===== config.mk =====
export PLATFORM = ihp-sg13g2
export DESIGN_NAME = if_pc_stage
export DESIGN_NICKNAME = d
export VERILOG_FILES = /design/src/rtl/mips_pkg.sv /design/src/rtl/if_pc_stage.sv
export SDC_FILE = /design/constraint.sdc
export NUM_CORES = 1
export LEC_CHECK = 0
export BUFFER_PORTS_ARGS = -buffer_cell sg13g2_buf_2
export CAP_MARGIN = 20
export CORE_MARGIN = 20
export CORE_UTILIZATION = 46
export DETAILED_ROUTE_END_ITERATION = 7
export PLACE_DENSITY_LB_ADDON = 0.12
export SETUP_SLACK_MARGIN = 0.4
export SLEW_MARGIN = 20
export SYNTH_ARGS = -nofsm -noshare
export SYNTH_HDL_FRONTEND = slang
export SYNTH_SLANG_ARGS = --single-unit

===== constraint.sdc =====
create_clock -name i_clk -period 1.1 [get_ports i_clk]
set_input_delay 0.165 -clock i_clk [delete_from_list [all_inputs] [get_ports i_clk]]
set_output_delay 0.165 -clock i_clk [all_outputs]
set_load 0.05 [all_outputs]

===== src/rtl/mips_pkg.sv =====
// mips_pkg: shared constants for the fetch stage (FSM encoding, PC increment, halt word, IF/ID bubble).
package mips_pkg;
  localparam logic [2:0] ST_IDLE      = 3'd0;
  localparam logic [2:0] ST_RUN       = 3'd1;
  localparam logic [2:0] ST_STEP_WAIT = 3'd2;
  localparam logic [2:0] ST_STEP_EXEC = 3'd3;
  localparam logic [2:0] ST_HALTED    = 3'd4;
  localparam int PC_INCR = 4;
  localparam logic [31:0] HALT_WORD = 32'hFFFF_FFFF;
  localparam logic [31:0] BUBBLE_INSTR = 32'h0000_0000;
  localparam logic BUBBLE_VALID = 1'b0;
endpackage


===== src/rtl/if_pc_stage.sv =====
// if_pc_stage: MIPS fetch stage holding the PC and IF/ID register, sequenced by the debug unit.
module if_pc_stage
  import mips_pkg::*;
#(
  parameter int len = 32,
  parameter logic [len-1:0] pc_reset = '0,
  parameter logic [len-1:0] halt_word = len'(HALT_WORD)
) (
  input  logic           i_clk,
  input  logic           i_rst_n,
  input  logic [len-1:0] i_next_pc,
  input  logic           i_stall,
  input  logic           i_flush,
  input  logic           i_start,
  input  logic           i_step_mode,
  input  logic           i_step,
  input  logic [len-1:0] i_imem_data,
  output logic [len-1:0] o_imem_addr,
  output logic           o_imem_en,
  output logic [len-1:0] o_pc_plus4,
  output logic [len-1:0] o_if_id_instr,
  output logic [len-1:0] o_if_id_pc_plus4,
  output logic           o_if_id_valid,
  output logic           o_halted,
  output logic [len-1:0] o_cycle_count
);
  logic [2:0] state_q, state_d;
  logic [len-1:0] pc_q, pc_d, instr_q, instr_d, pp4_q, pp4_d, cnt_q, cnt_d;
  logic valid_q, valid_d, step_prev_q;
  logic active, adv, halt_hit, step_rise, bubble;
  assign active = state_q == ST_RUN || state_q == ST_STEP_EXEC;
  assign adv = active && !i_flush && !i_stall;
  assign halt_hit = adv && i_imem_data == halt_word;
  // A held i_step only counts once: stepping triggers on its rising edge.
  assign step_rise = i_step && !step_prev_q;
  assign bubble = (active && i_flush) || state_q == ST_HALTED;
  assign o_pc_plus4 = pc_q + len'(PC_INCR);
  always_comb begin
    state_d = state_q;
    case (state_q)
      ST_IDLE:      state_d = i_start ? (i_step_mode ? ST_STEP_WAIT : ST_RUN) : ST_IDLE;
      ST_RUN:       state_d = halt_hit ? ST_HALTED : ST_RUN;
      ST_STEP_WAIT: state_d = step_rise ? ST_STEP_EXEC : ST_STEP_WAIT;
      ST_STEP_EXEC: state_d = halt_hit ? ST_HALTED : ST_STEP_WAIT;
      default:      state_d = ST_HALTED;
    endcase
  end
  always_comb begin
    pc_d    = (adv || (active && i_flush)) ? i_next_pc : pc_q;
    instr_d = bubble ? len'(BUBBLE_INSTR) : adv ? i_imem_data : instr_q;
    pp4_d   = bubble ? '0 : adv ? o_pc_plus4 : pp4_q;
    valid_d = bubble ? BUBBLE_VALID : adv ? 1'b1 : valid_q;
    cnt_d   = active ? cnt_q + 1'b1 : cnt_q;
  end
  always_ff @(posedge i_clk or negedge i_rst_n) begin
    if (!i_rst_n) begin
      state_q     <= ST_IDLE;
      pc_q        <= pc_reset;
      instr_q     <= '0;
      pp4_q       <= '0;
      valid_q     <= 1'b0;
      cnt_q       <= '0;
      step_prev_q <= 1'b0;
    end else begin
      state_q     <= state_d;
      pc_q        <= pc_d;
      instr_q     <= instr_d;
      pp4_q       <= pp4_d;
      valid_q     <= valid_d;
      cnt_q       <= cnt_d;
      step_prev_q <= i_step;
    end
  end
  assign o_imem_addr      = pc_q;
  assign o_imem_en        = active;
  assign o_if_id_instr    = instr_q;
  assign o_if_id_pc_plus4 = pp4_q;
  assign o_if_id_valid    = valid_q;
  assign o_halted         = state_q == ST_HALTED;
  assign o_cycle_count    = cnt_q;
endmodule


==> results of run 1 <==
-- cells by family after synthesis --
| kind of cell | after synthesis | synth area share (%) |
|---|---|---|
| DFF | 133 | 60.7 |
| AOI/OAI and AO/OA | 70 | 7.40 |
| buffers and inverters | 79 | 5.49 |
| and+or+nand+nor | 141 | 13.0 |
| muxes | 31 | 5.24 |
| xor gates and xnor gates | 61 | 8.24 |
-- synthesized netlist by cell type, drive strengths merged --
cell type / n / area, sq um
nor2b: 1 / 9.07
a221oi: 1 / 14.5
xor2: 16 / 232
and2: 30 / 272
xnor2: 45 / 653
nand3b: 2 / 25.4
nand3: 24 / 218
a22oi: 40 / 434
nor2: 3 / 21.8
nor3: 6 / 61.7
and4: 8 / 116
dfrbpq: 133 / 6520
o21ai: 3 / 27.2
a21o: 23 / 292
mux2: 31 / 562
a21oi: 3 / 27.2
nand2b: 5 / 50.8
nand2: 25 / 181
nand4: 22 / 240
buf: 33 / 334
nor4: 9 / 120
and3: 6 / 76.2
inv: 46 / 256
-- metrics by stage --
step / utilization (%) / cells
2_1_floorplan: - / 515
3_3_place_gp: 63.2 / 883
3_5_place_dp: 63.2 / 883
4_1_cts: 95.2 / 1110
-- repair_timing --
action                                 4_1_cts
setup endpoints to repair                  294
pin swaps                                  106
endpoints found under the hold margin       47
resized for setup                          532
setup buffers                              122
hold buffers                                47
==> results.txt, run 1 <==
Yosys warnings - 1
clock buffer depth - 3
Die Wd - 193 um
Synth cell types - 30
Post-Place Setup Slack - -216 ps
RD Place Congestion - 0.602
root buf cell - buf_8
synthesized flop and latch total - 133
worst_ep kind - top-level output
Syn Area/Cell - 20.9 sq um
outcome - aborted with a tool error
Row Count - 39
chip height - 193 um
largest net degree at the start of global routing - 17
Placed Area - 14200 sq um
CTS buffer count - 49
Synth Cell Area - 10700 sq um
H-tree depth - 5
failing step - global routing (5_1_grt)
CTS sink cnt - 133
worst_ep grt - o_pc_plus4[29]
post-synth net total - 586
num ports - 234
hpwl dp - 22.4 mm
# port buffers - 233
post-synthesis cell count - 515
Starting Density - 47.7%
First Err - [ERROR DPL-0038] Utilization greater than 100%, impossible to legalize
register area share after synthesis - 60.7%
==> run 2, diff against run 1 <==
--- a/config.mk
+++ b/config.mk
@@ -8,10 +8,9 @@
 export BUFFER_PORTS_ARGS = -buffer_cell sg13g2_buf_2
 export CAP_MARGIN = 20
 export CORE_MARGIN = 20
-export CORE_UTILIZATION = 46
+export CORE_UTILIZATION = 35
 export DETAILED_ROUTE_END_ITERATION = 7
-export PLACE_DENSITY_LB_ADDON = 0.12
-export SETUP_SLACK_MARGIN = 0.4
+export PLACE_DENSITY_LB_ADDON = 0.15
 export SLEW_MARGIN = 20
 export SYNTH_ARGS = -nofsm -noshare
 export SYNTH_HDL_FRONTEND = slang
==> constraint.sdc (replaced) <==
create_clock -name i_clk -period 1.4 [get_ports i_clk]
set_input_delay 0.21 -clock i_clk [delete_from_list [all_inputs] [get_ports i_clk]]
set_output_delay 0.21 -clock i_clk [all_outputs]
set_load 0.05 [all_outputs]
==> results.txt, run 2 <==
root buf cell - buf_8
clock latency on the worst-skew pair - 380 ps
pwr/cell area - 663 nW/um^2
Final Total Pwr - 10.8 mW
Remaining DRCs - 0
Synth cell types - 30 (unchanged)
nets@finish - 1027
global route overflow - 0
failing checks - fanout limit, setup timing
outcome - complete, but fails checks
post-synthesis cell count - 515 (unchanged)
startpoint types - flip-flop
hpwl dp - 22.6 mm (+1.2%)
H-tree depth - 5 (unchanged)
cells taking the most area after synthesis - dfrbpq_1 (61%), xnor2_1 (6.1%), mux2_1 (5.2%)
largest area contributor in the netlist - dfrbpq_1
num ports - 234 (unchanged)
min Tclk post-route - 1760 ps
Row Count - 45 (+15%)
fin. max-slew vios - 0
CTS buffer count - 49 (unchanged)
crit path kind - flip-flop to flip-flop
RSZ-0062 raised after global routing - yes
Worst Path Arrival - 2030 ps
VDD IR max - 0.00856 V
Die Wd - 215 um (+12%)
share of cells above drive strength 1 - 37.9%
antenna-violating nets left - 0
register area share after synthesis - 60.7% (unchanged)
vias in the first global route - 5810
via count - 5333
Final Cycle Share - 125%
pins over their fanout limit - 1
Core Area - 29700 sq um
final WL - 29.2 mm
Starting Density - 36.1% (-12 points)
first-pass GRT wire length - 42.7 mm
largest net degree at the start of global routing - 17
Routed wire per std cell - 30.4 um
Hold WS - 39.0 ps
DRT Pass-1 Iters - 4
Yosys warnings - 1 (unchanged)
leakage - 970 nW
Synth Cell Area - 10700 sq um (unchanged)
initial antenna violation count - 0
clock buffer depth - 3 (unchanged)
Hold Vio Cnt, Final - 0
global-route usage over all layers - 8.27%
Slew headroom - 89.7%
P&R area growth vs syn - 51.5%
clk_skew - 27.0 ps
Well Taps - 0
max-capacitance violation count - 0
Initial DRC Count - 234
Max Freq - 569 MHz
Synth top area share - 60.7% (unchanged)
Primary FF master, synth - dfrbpq_1
most frequent cells in the layout - buf_2 (237), buf_1 (137), dfrbpq_1 (118), buf_8 (62), inv_1 (50)
top-count cell post-synth - dfrbpq_1
Clock Pin Slew Worst Setup and Hold Paths - 30 ps
most common cell after layout, fill and taps aside - buf_2
crit path setup slack, layout - -357 ps
Worst Path Max Fanout - 4
chip height - 215 um (+12%)
final setup violation count - 30
synthesized flop and latch total - 133 (unchanged)
Crit. End Element - flip-flop
number of diodes - 0
RD Place Congestion - 0.584 (-3.0%)
CTS sink cnt - 133 (unchanged)
Syn Area/Cell - 20.9 sq um (unchanged)
Worst Tran Pin Value - 259 ps
post-synth net total - 586 (unchanged)
hold crit path type - primary input to flip-flop
top cells by count, synth - dfrbpq_1 (133), inv_1 (45), xnor2_1 (45), a22oi_1 (40), mux2_1 (31)
# port buffers - 233 (unchanged)
die footprint - 46300 sq um
CTS tree - built
WP data required - 1670 ps
via/cell ratio - 5.55
-- run 2: cell counts after synthesis --
No cell type changed its count.
-- run 2: power breakdown --
| group | total [mW] | internal [mW] | switching (mW) |
|---|---|---|---|
| Clock | 4.82 | 3.41 | 1.41 |
| Combinational | 0.738 | 0.307 | 0.431 |
| Sequential | 5.23 | 5.20 | 0.0276 |
| Total | 10.8 | 8.92 | 1.87 |
-- run 2: logic make-up (layout without fill, tap and decap cells) --
group / count (synthesis) / after routing / share of synthesized area, %
compound gates: 70 / 70 / 7.40
buf+inv: 79 / 525 / 5.49
mux: 31 / 31 / 5.24
flops: 133 / 133 / 60.7
simple gates: 141 / 141 / 13.0
xor+xnor: 61 / 61 / 8.24
-- run 2: final timing paths --
kind / start / endpoint / slack [ps] / cells past startpoint
worst min-delay path: i_imem_data[3] / o_if_id_instr[3] / 40 / 3
worst max-delay path: o_imem_addr[5] / o_if_id_pc_plus4[30] / -360 / 15
min in group asynchronous: i_rst_n / o_if_id_pc_plus4[3] / 220 / 2
max in group asynchronous: i_rst_n / o_if_id_instr[14] / 750 / 3
worst min register to register: state_q[2] / state_q[0] / 260 / 1
worst max register to register: o_imem_addr[5] / o_if_id_pc_plus4[30] / -360 / 15
-- run 2: routing by layer --
metal,wire length [um],vias to the layer above,GRT usage [%]
Metal1,-,2773,-
Metal2,15800,2483,20.3
Metal3,13000,77,13.4
Metal4,449,0,0
Metal5,0,-,0
-- run 2: worst max-delay path, cell delays in order, from the launching register on --
cell	delay, ps
dfrbpq_2	180
and4_2	220
nand4_1	130
buf_2	140
nor4_2	120
xor2_1	200
buf_1	110
buf_1	70
buf_1	60
buf_1	60
buf_1	60
buf_1	60
buf_1	60
buf_1	60
buf_1	60
a21o_1	90
-- run 2: through the flow --
stage / TNS [ps] / setup WS, ps / std cells / util, % / area (sq um)
final: -7790 / -357 / 961 / 54.8 / 16300
after global routing: -10610 / -487 / 961 / 54.8 / 16300
after CTS: -8850 / -344 / 939 / 53.5 / 15900
after detailed placement: -342 / -115 / 829 / 45.4 / 13500
after global placement: -133 / -81.0 / 829 / 45.4 / 13500
after floorplan: -7830 / -297 / 515 / - / 10800
-- run 2: area by class of cell --
cell class | instances | area [sq um]
sequential | 133 | 6540
clock inverter | 5 | 27.2
inverter | 46 | 256
multi-input combinational | 303 | 3770
fill | 1645 | 13400
clock buffer | 51 | 1520
timing repair buffer | 423 | 4160
-- run 2: repair_timing --
| item | in CTS | in global routing |
|---|---|---|
| gates cloned | 0 | 0 |
| endpoints found under the hold margin | 2 | 15 |
| endpoints found under the setup margin | 32 | 95 |
| resized for setup | 66 | 25 |
| pin swaps | 26 | 23 |
| setup buffers | 54 | 27 |
| hold buffers | 2 | 15 |
Power figures use the tool's default switching activity.
==> run 3, diff against run 2 <==
==> constraint.sdc (replaced) <==
create_clock -name i_clk -period 1.4 [get_ports i_clk]
set_input_delay 0.28 -clock i_clk [delete_from_list [all_inputs] [get_ports i_clk]]
set_output_delay 0.28 -clock i_clk [all_outputs]
set_load 0.05 [all_outputs]
==> results.txt, run 3 (same netlist as run 2, synthesis figures left out) <==
Max stage delay on crit path - 220 ps (about the same)
Hold Vio Cnt, Final - 0 (unchanged)
pwr/cell area - 672 nW/um^2 (+1.4%)
min Tclk post-route - 1880 ps (+128 ps)
root buf cell - buf_8
Total Neg Setup Slack - -10760 ps (-2970 ps)
Die Wd - 215 um (unchanged)
Net Sw Power - 1.86 mW (-0.30%)
largest net degree at the start of global routing - 17 (unchanged)
antenna-violating nets left - 0 (unchanged)
CTS sink cnt - 133 (unchanged)
pins over their fanout limit - 1 (unchanged)
hpwl dp - 22.9 mm (+1.1%)
clock latency on the worst-skew pair - 370 ps (about the same)
die footprint - 46300 sq um (unchanged)
Clk network pwr share - 44.8% (about the same)
most common cell after layout, fill and taps aside - buf_2
Worst path most repeated cell - buf_2
clk_skew - 5.51 ps (-21.5 ps)
via/cell ratio - 5.60 (+0.83%)
Core Area - 29700 sq um (unchanged)
hold crit path type - primary input to flip-flop
Critical Path Source - o_imem_addr[2]
startpoint types - flip-flop
most frequent cells in the layout - buf_2 (239), buf_1 (137), dfrbpq_1 (118), buf_8 (61), inv_1 (50)
clock buffer depth - 3 (unchanged)
WP data required - 1120 ps (-550 ps)
critical path cell sequence - and4_2 -> nand4_1 -> buf_2 -> buf_1 -> nor4_2 -> buf_2 -> xor2_1 -> buf_2 -> buf_8
final setup violation count - 31 (+3.3%)
H-tree depth - 5 (unchanged)
Net Sw Frac - 17.3% (about the same)
Row Count - 45 (unchanged)
Worst Tran Pin Value - 281 ps (+21.4 ps)
Final Total Pwr - 10.8 mW (-0.26%)
chip height - 215 um (unchanged)
final WL - 29.1 mm (-0.31%)
Crit. End Element - output port
failing checks - fanout limit, setup timing
Post-Place Setup Slack - -215 ps (-99.6 ps)
# port buffers - 233 (unchanged)
R2R setup slack - -460 ps (-100 ps)
hold path start - i_flush
critical path's slowest cell - and4_2
Starting Density - 36.1% (unchanged)
fin. max-slew vios - 0 (unchanged)
CTS tree - built
global route overflow - 0 (unchanged)
Max Freq - 531 MHz (-6.8%)
P&R area growth vs syn - 49.1%
via count - 5299 (-0.64%)
Initial DRC Count - 197 (-16%)
num ports - 234 (unchanged)
Worst Path Max Fanout - 4 (unchanged)
Worst Path Arrival - 1600 ps (-430 ps)
Crit path max-delay family - buffers and inverters
first-pass GRT wire length - 42.7 mm (-0.14%)
outcome - complete, but fails checks
VDD IR max - 0.00912 V (+6.6%)
R2R Path Start - o_imem_addr[2]
RD Place Congestion - 0.585 (+0.10%)
crit path setup slack, layout - -485 ps (-128 ps)
RSZ-0062 raised after global routing - yes
initial antenna violation count - 0 (unchanged)
Placed Area - 13600 sq um (+0.65%)
Int Power - 8.89 mW (-0.26%)
fin util - 53.9% (-0.89 points)
share of cells above drive strength 1 - 38.3% (+0.45 points)
global-route usage over all layers - 8.26% (about the same)
CP Buf/Inv Count - 5 (-5)
DRT Pass-1 Iters - 4 (unchanged)
leakage - 982 nW (+1.2%)
number of diodes - 0 (unchanged)
Clock Pin Slew Worst Setup and Hold Paths - 20 ps (about the same)
Slew headroom - 88.8% (-0.86 points)
Well Taps - 0 (unchanged)
Remaining DRCs - 0 (unchanged)
vias in the first global route - 5705 (-1.8%)
Routed wire per std cell - 30.8 um (+1.2%)
Gate power share - 6.7% (about the same)
CTS buffer count - 49 (unchanged)
max-capacitance violation count - 0 (unchanged)
sequential power share - 48.6% (about the same)
Final Cell Area - 16000 sq um (-1.6%)
Final Cycle Share - 135% (+9.1 points)
crit path kind - flip-flop to output port
nets@finish - 1013 (-1.4%)
[run 3: cell types whose count changed in the layout (fill, tap and decap cells not counted), sizes merged]
cell,delta
buf,+2
dlygate4sd3,-16
[run 3: per-stage QoR]
stage / std cells / hold WS [ps]
5_1_grt: 947 / 69.2
2_1_floorplan: 515 / 236
6_report: 947 / 89.0
4_1_cts: 926 / 54.5
3_3_place_gp: 845 / 247
3_5_place_dp: 845 / 252
[run 3: area by class of cell]
cell class / instances / area [sq um]
multi-input cells: 303 / 3760
clock inverters: 5 / 27.2
flip-flops and latches: 133 / 6540
fillers: 1649 / 13700
clock buffers: 51 / 1520
repair buffers: 409 / 3910
inverters: 46 / 256
[run 3: timing repair]
action	CTS	global route
setup endpoints to repair	30	58
pin swaps	12	28
hold buffers	1	0
resized for setup	43	45
endpoints found under the hold margin	1	0
setup buffers	26	22
gates cloned	0	0
[run 3: power groups by stage]
| stage | clock (mW) | combinational [mW] | sequential, mW |
|---|---|---|---|
| 2_1_floorplan | 0 | 0.196 | 5.37 |
| 3_3_place_gp | 0 | 0.611 | 5.26 |
| 3_5_place_dp | 0 | 0.614 | 5.26 |
| 4_1_cts | 4.87 | 0.681 | 5.22 |
| 5_1_grt | 5.07 | 0.761 | 5.22 |
| 6_report | 4.82 | 0.716 | 5.22 |
[run 3: path summary, 6_finish.rpt]
path / endpoint / cells after the start
hold reg to reg: state_q[0] / 1
setup / recovery: o_pc_plus4[31] / 9
max in group asynchronous: o_if_id_instr[5] / 3
setup reg to reg: o_if_id_pc_plus4[24] / 17
hold / removal: o_if_id_valid / 2
min in group asynchronous: o_if_id_pc_plus4[3] / 2
[run 3: routing by layer]
| layer | track usage [%] | routed length, um | vias to the layer above |
|---|---|---|---|
| Metal3 | 13.0 | 12600 | 73 |
| Metal4 | 0.212 | 491 | 0 |
| Metal1 | - | - | 2746 |
| Metal5 | 0 | 0 | - |
| Metal2 | 20.7 | 16100 | 2480 |
==> run 4, diff against run 3 <==
--- a/config.mk
+++ b/config.mk
@@ -7,6 +7,7 @@
 export LEC_CHECK = 0
 export BUFFER_PORTS_ARGS = -buffer_cell sg13g2_buf_2
 export CAP_MARGIN = 20
+export CORE_ASPECT_RATIO = 1.25
 export CORE_MARGIN = 20
 export CORE_UTILIZATION = 35
 export DETAILED_ROUTE_END_ITERATION = 7
==> results.txt, run 4 (same netlist as run 2, synthesis figures left out) <==
die footprint - 46400 sq um (+0.19%)
Hold Vio Cnt, Final - 0 (unchanged)
fin. max-slew vios - 0 (unchanged)
Critical Path Source - o_imem_addr[2]
crit path setup slack, layout - -468 ps (+16.5 ps)
Post-Place Setup Slack - -219 ps (-4.49 ps)
RSZ-0062 raised after global routing - yes
global route overflow - 0 (unchanged)
Crit. End Element - output port
leakage - 1000 nW (+2.2%)
num ports - 234 (unchanged)
first-pass GRT wire length - 43.2 mm (+1.3%)
startpoint types - flip-flop
WP data required - 1120 ps (about the same)
final setup violation count - 30 (-3.2%)
crit path kind - flip-flop to output port
Die Wd - 197 um (-8.6%)
global-route usage over all layers - 8.36% (+0.094 points)
CTS tree - built
R2R Path Start - o_imem_addr[10]
max-capacitance violation count - 0 (unchanged)
most common cell after layout, fill and taps aside - buf_2
Worst Hold Depth - 3 (+1)
final WL - 29.2 mm (+0.33%)
Max Freq - 535 MHz (+0.88%)
Worst Tran Pin Value - 239 ps (-41.3 ps)
outcome - complete, but fails checks
DRT Pass-1 Iters - 4 (unchanged)
vias in the first global route - 5834 (+2.3%)
Total Neg Setup Slack - -10690 ps (+69.1 ps)
Hold WS - 92.7 ps (+3.73 ps)
pins over their fanout limit - 1 (unchanged)
nets@finish - 1032 (+1.9%)
Final Cycle Share - 133% (-1.2 points)
via count - 5303 (+0.075%)
R2R setup slack - -380 ps (+80 ps)
via/cell ratio - 5.49 (-1.9%)
Initial DRC Count - 186 (-5.6%)
Row Count - 51 (+13%)
Slew headroom - 90.4% (+1.6 points)
dpl cells - 844 (-0.12%)
root buf cell - buf_8
clock latency on the worst-skew pair - 370 ps (about the same)
Worst Path Arrival - 1590 ps (about the same)
Starting Density - 35.6% (-0.53 points)
Routed wire per std cell - 30.3 um (-1.6%)
Final Total Pwr - 10.8 mW (about the same)
H-tree depth - 5 (unchanged)
Well Taps - 0 (unchanged)
clk_skew - 5.32 ps (-0.191 ps)
Worst Path Max Fanout - 4 (unchanged)
number of diodes - 0 (unchanged)
VDD IR max - 0.00974 V (+6.7%)
Remaining DRCs - 0 (unchanged)
CTS buffer count - 49 (unchanged)
share of cells above drive strength 1 - 37.8% (-0.55 points)
RD Place Congestion - 0.604 (+3.2%)
# port buffers - 233 (unchanged)
largest net degree at the start of global routing - 17 (unchanged)
min Tclk post-route - 1870 ps (-16.5 ps)
Clock Pin Slew Worst Setup and Hold Paths - 20 ps (about the same)
failing checks - fanout limit, setup timing
initial antenna violation count - 0 (unchanged)
P&R area growth vs syn - 51.2%
antenna-violating nets left - 0 (unchanged)
Critical path destination - o_pc_plus4[30]
hpwl dp - 22.5 mm (-1.7%)
r2r endpoint - o_if_id_pc_plus4[15]
Core Area - 30200 sq um (+1.5%)
R2R depth - 16 (-1)
CTS sink cnt - 133 (unchanged)
Cell Count, Final, Fillers Out - 966 (+2.0%)
most frequent cells in the layout - buf_2 (238), buf_1 (149), dfrbpq_1 (119), buf_8 (67), inv_1 (50)
hold crit path type - primary input to flip-flop
pwr/cell area - 663 nW/um^2 (-1.3%)
clock buffer depth - 3 (unchanged)
chip height - 236 um (+9.6%)
-- run 4: worst min-delay path by stage --
| stage | slack (ps) | start | endpoint |
|---|---|---|---|
| 2_1_floorplan | 240 | state_q[2] | state_q[0] |
| 3_3_place_gp | 250 | state_q[2] | state_q[0] |
| 3_5_place_dp | 250 | state_q[2] | state_q[0] |
| 4_1_cts | 50 | i_flush | o_if_id_valid |
| 5_1_grt | 60 | i_flush | o_if_id_valid |
| 6_report | 90 | i_next_pc[2] | o_imem_addr[2] |
-- run 4: layout make-up --
type	instances	area (sq um)
inverter	46	256
clock inverter	5	27.2
sequential	133	6540
fill	1665	13900
clock buffer	51	1520
multi-input combinational	303	3740
timing repair buffer	428	4160
-- run 4: per-stage QoR --
stage / cell area, sq um / utilization [%]
5_1_grt: 16200 / 53.8
6_report: 16200 / 53.8
4_1_cts: 16100 / 53.3
3_3_place_gp: 13600 / 45.1
3_5_place_dp: 13600 / 45.2
2_1_floorplan: 10800 / -
-- run 4: repair_timing --
action                                  CTS  global route
pin swaps                                28            25
resized for setup                        71            19
hold endpoints to repair                  1             0
hold buffers                              1             0
endpoints found under the setup margin   30            52
setup buffers                            53            27
-- run 4: power breakdown --
part / switching [mW] / total, mW / internal [mW]
Clock: 1.40 / 4.81 / 3.41
Combinational: 0.433 / 0.734 / 0.302
Sequential: 0.0229 / 5.22 / 5.20
Total: 1.85 / 10.8 / 8.91
-- run 4: critical path, cell delays in order, from the launching register on --
cell	delay (ps)
dfrbpq_2	180
and4_2	220
nand4_1	150
buf_2	130
nor4_2	180
xor2_1	170
buf_2	110
buf_8	90
-- run 4: per-layer routing --
metal   wire length, um  track usage, %  vias up
Metal1                -               -     2782
Metal5                0               0        -
Metal3            13100            13.2       64
Metal2            15600            20.9     2457
Metal4              524           0.319        0
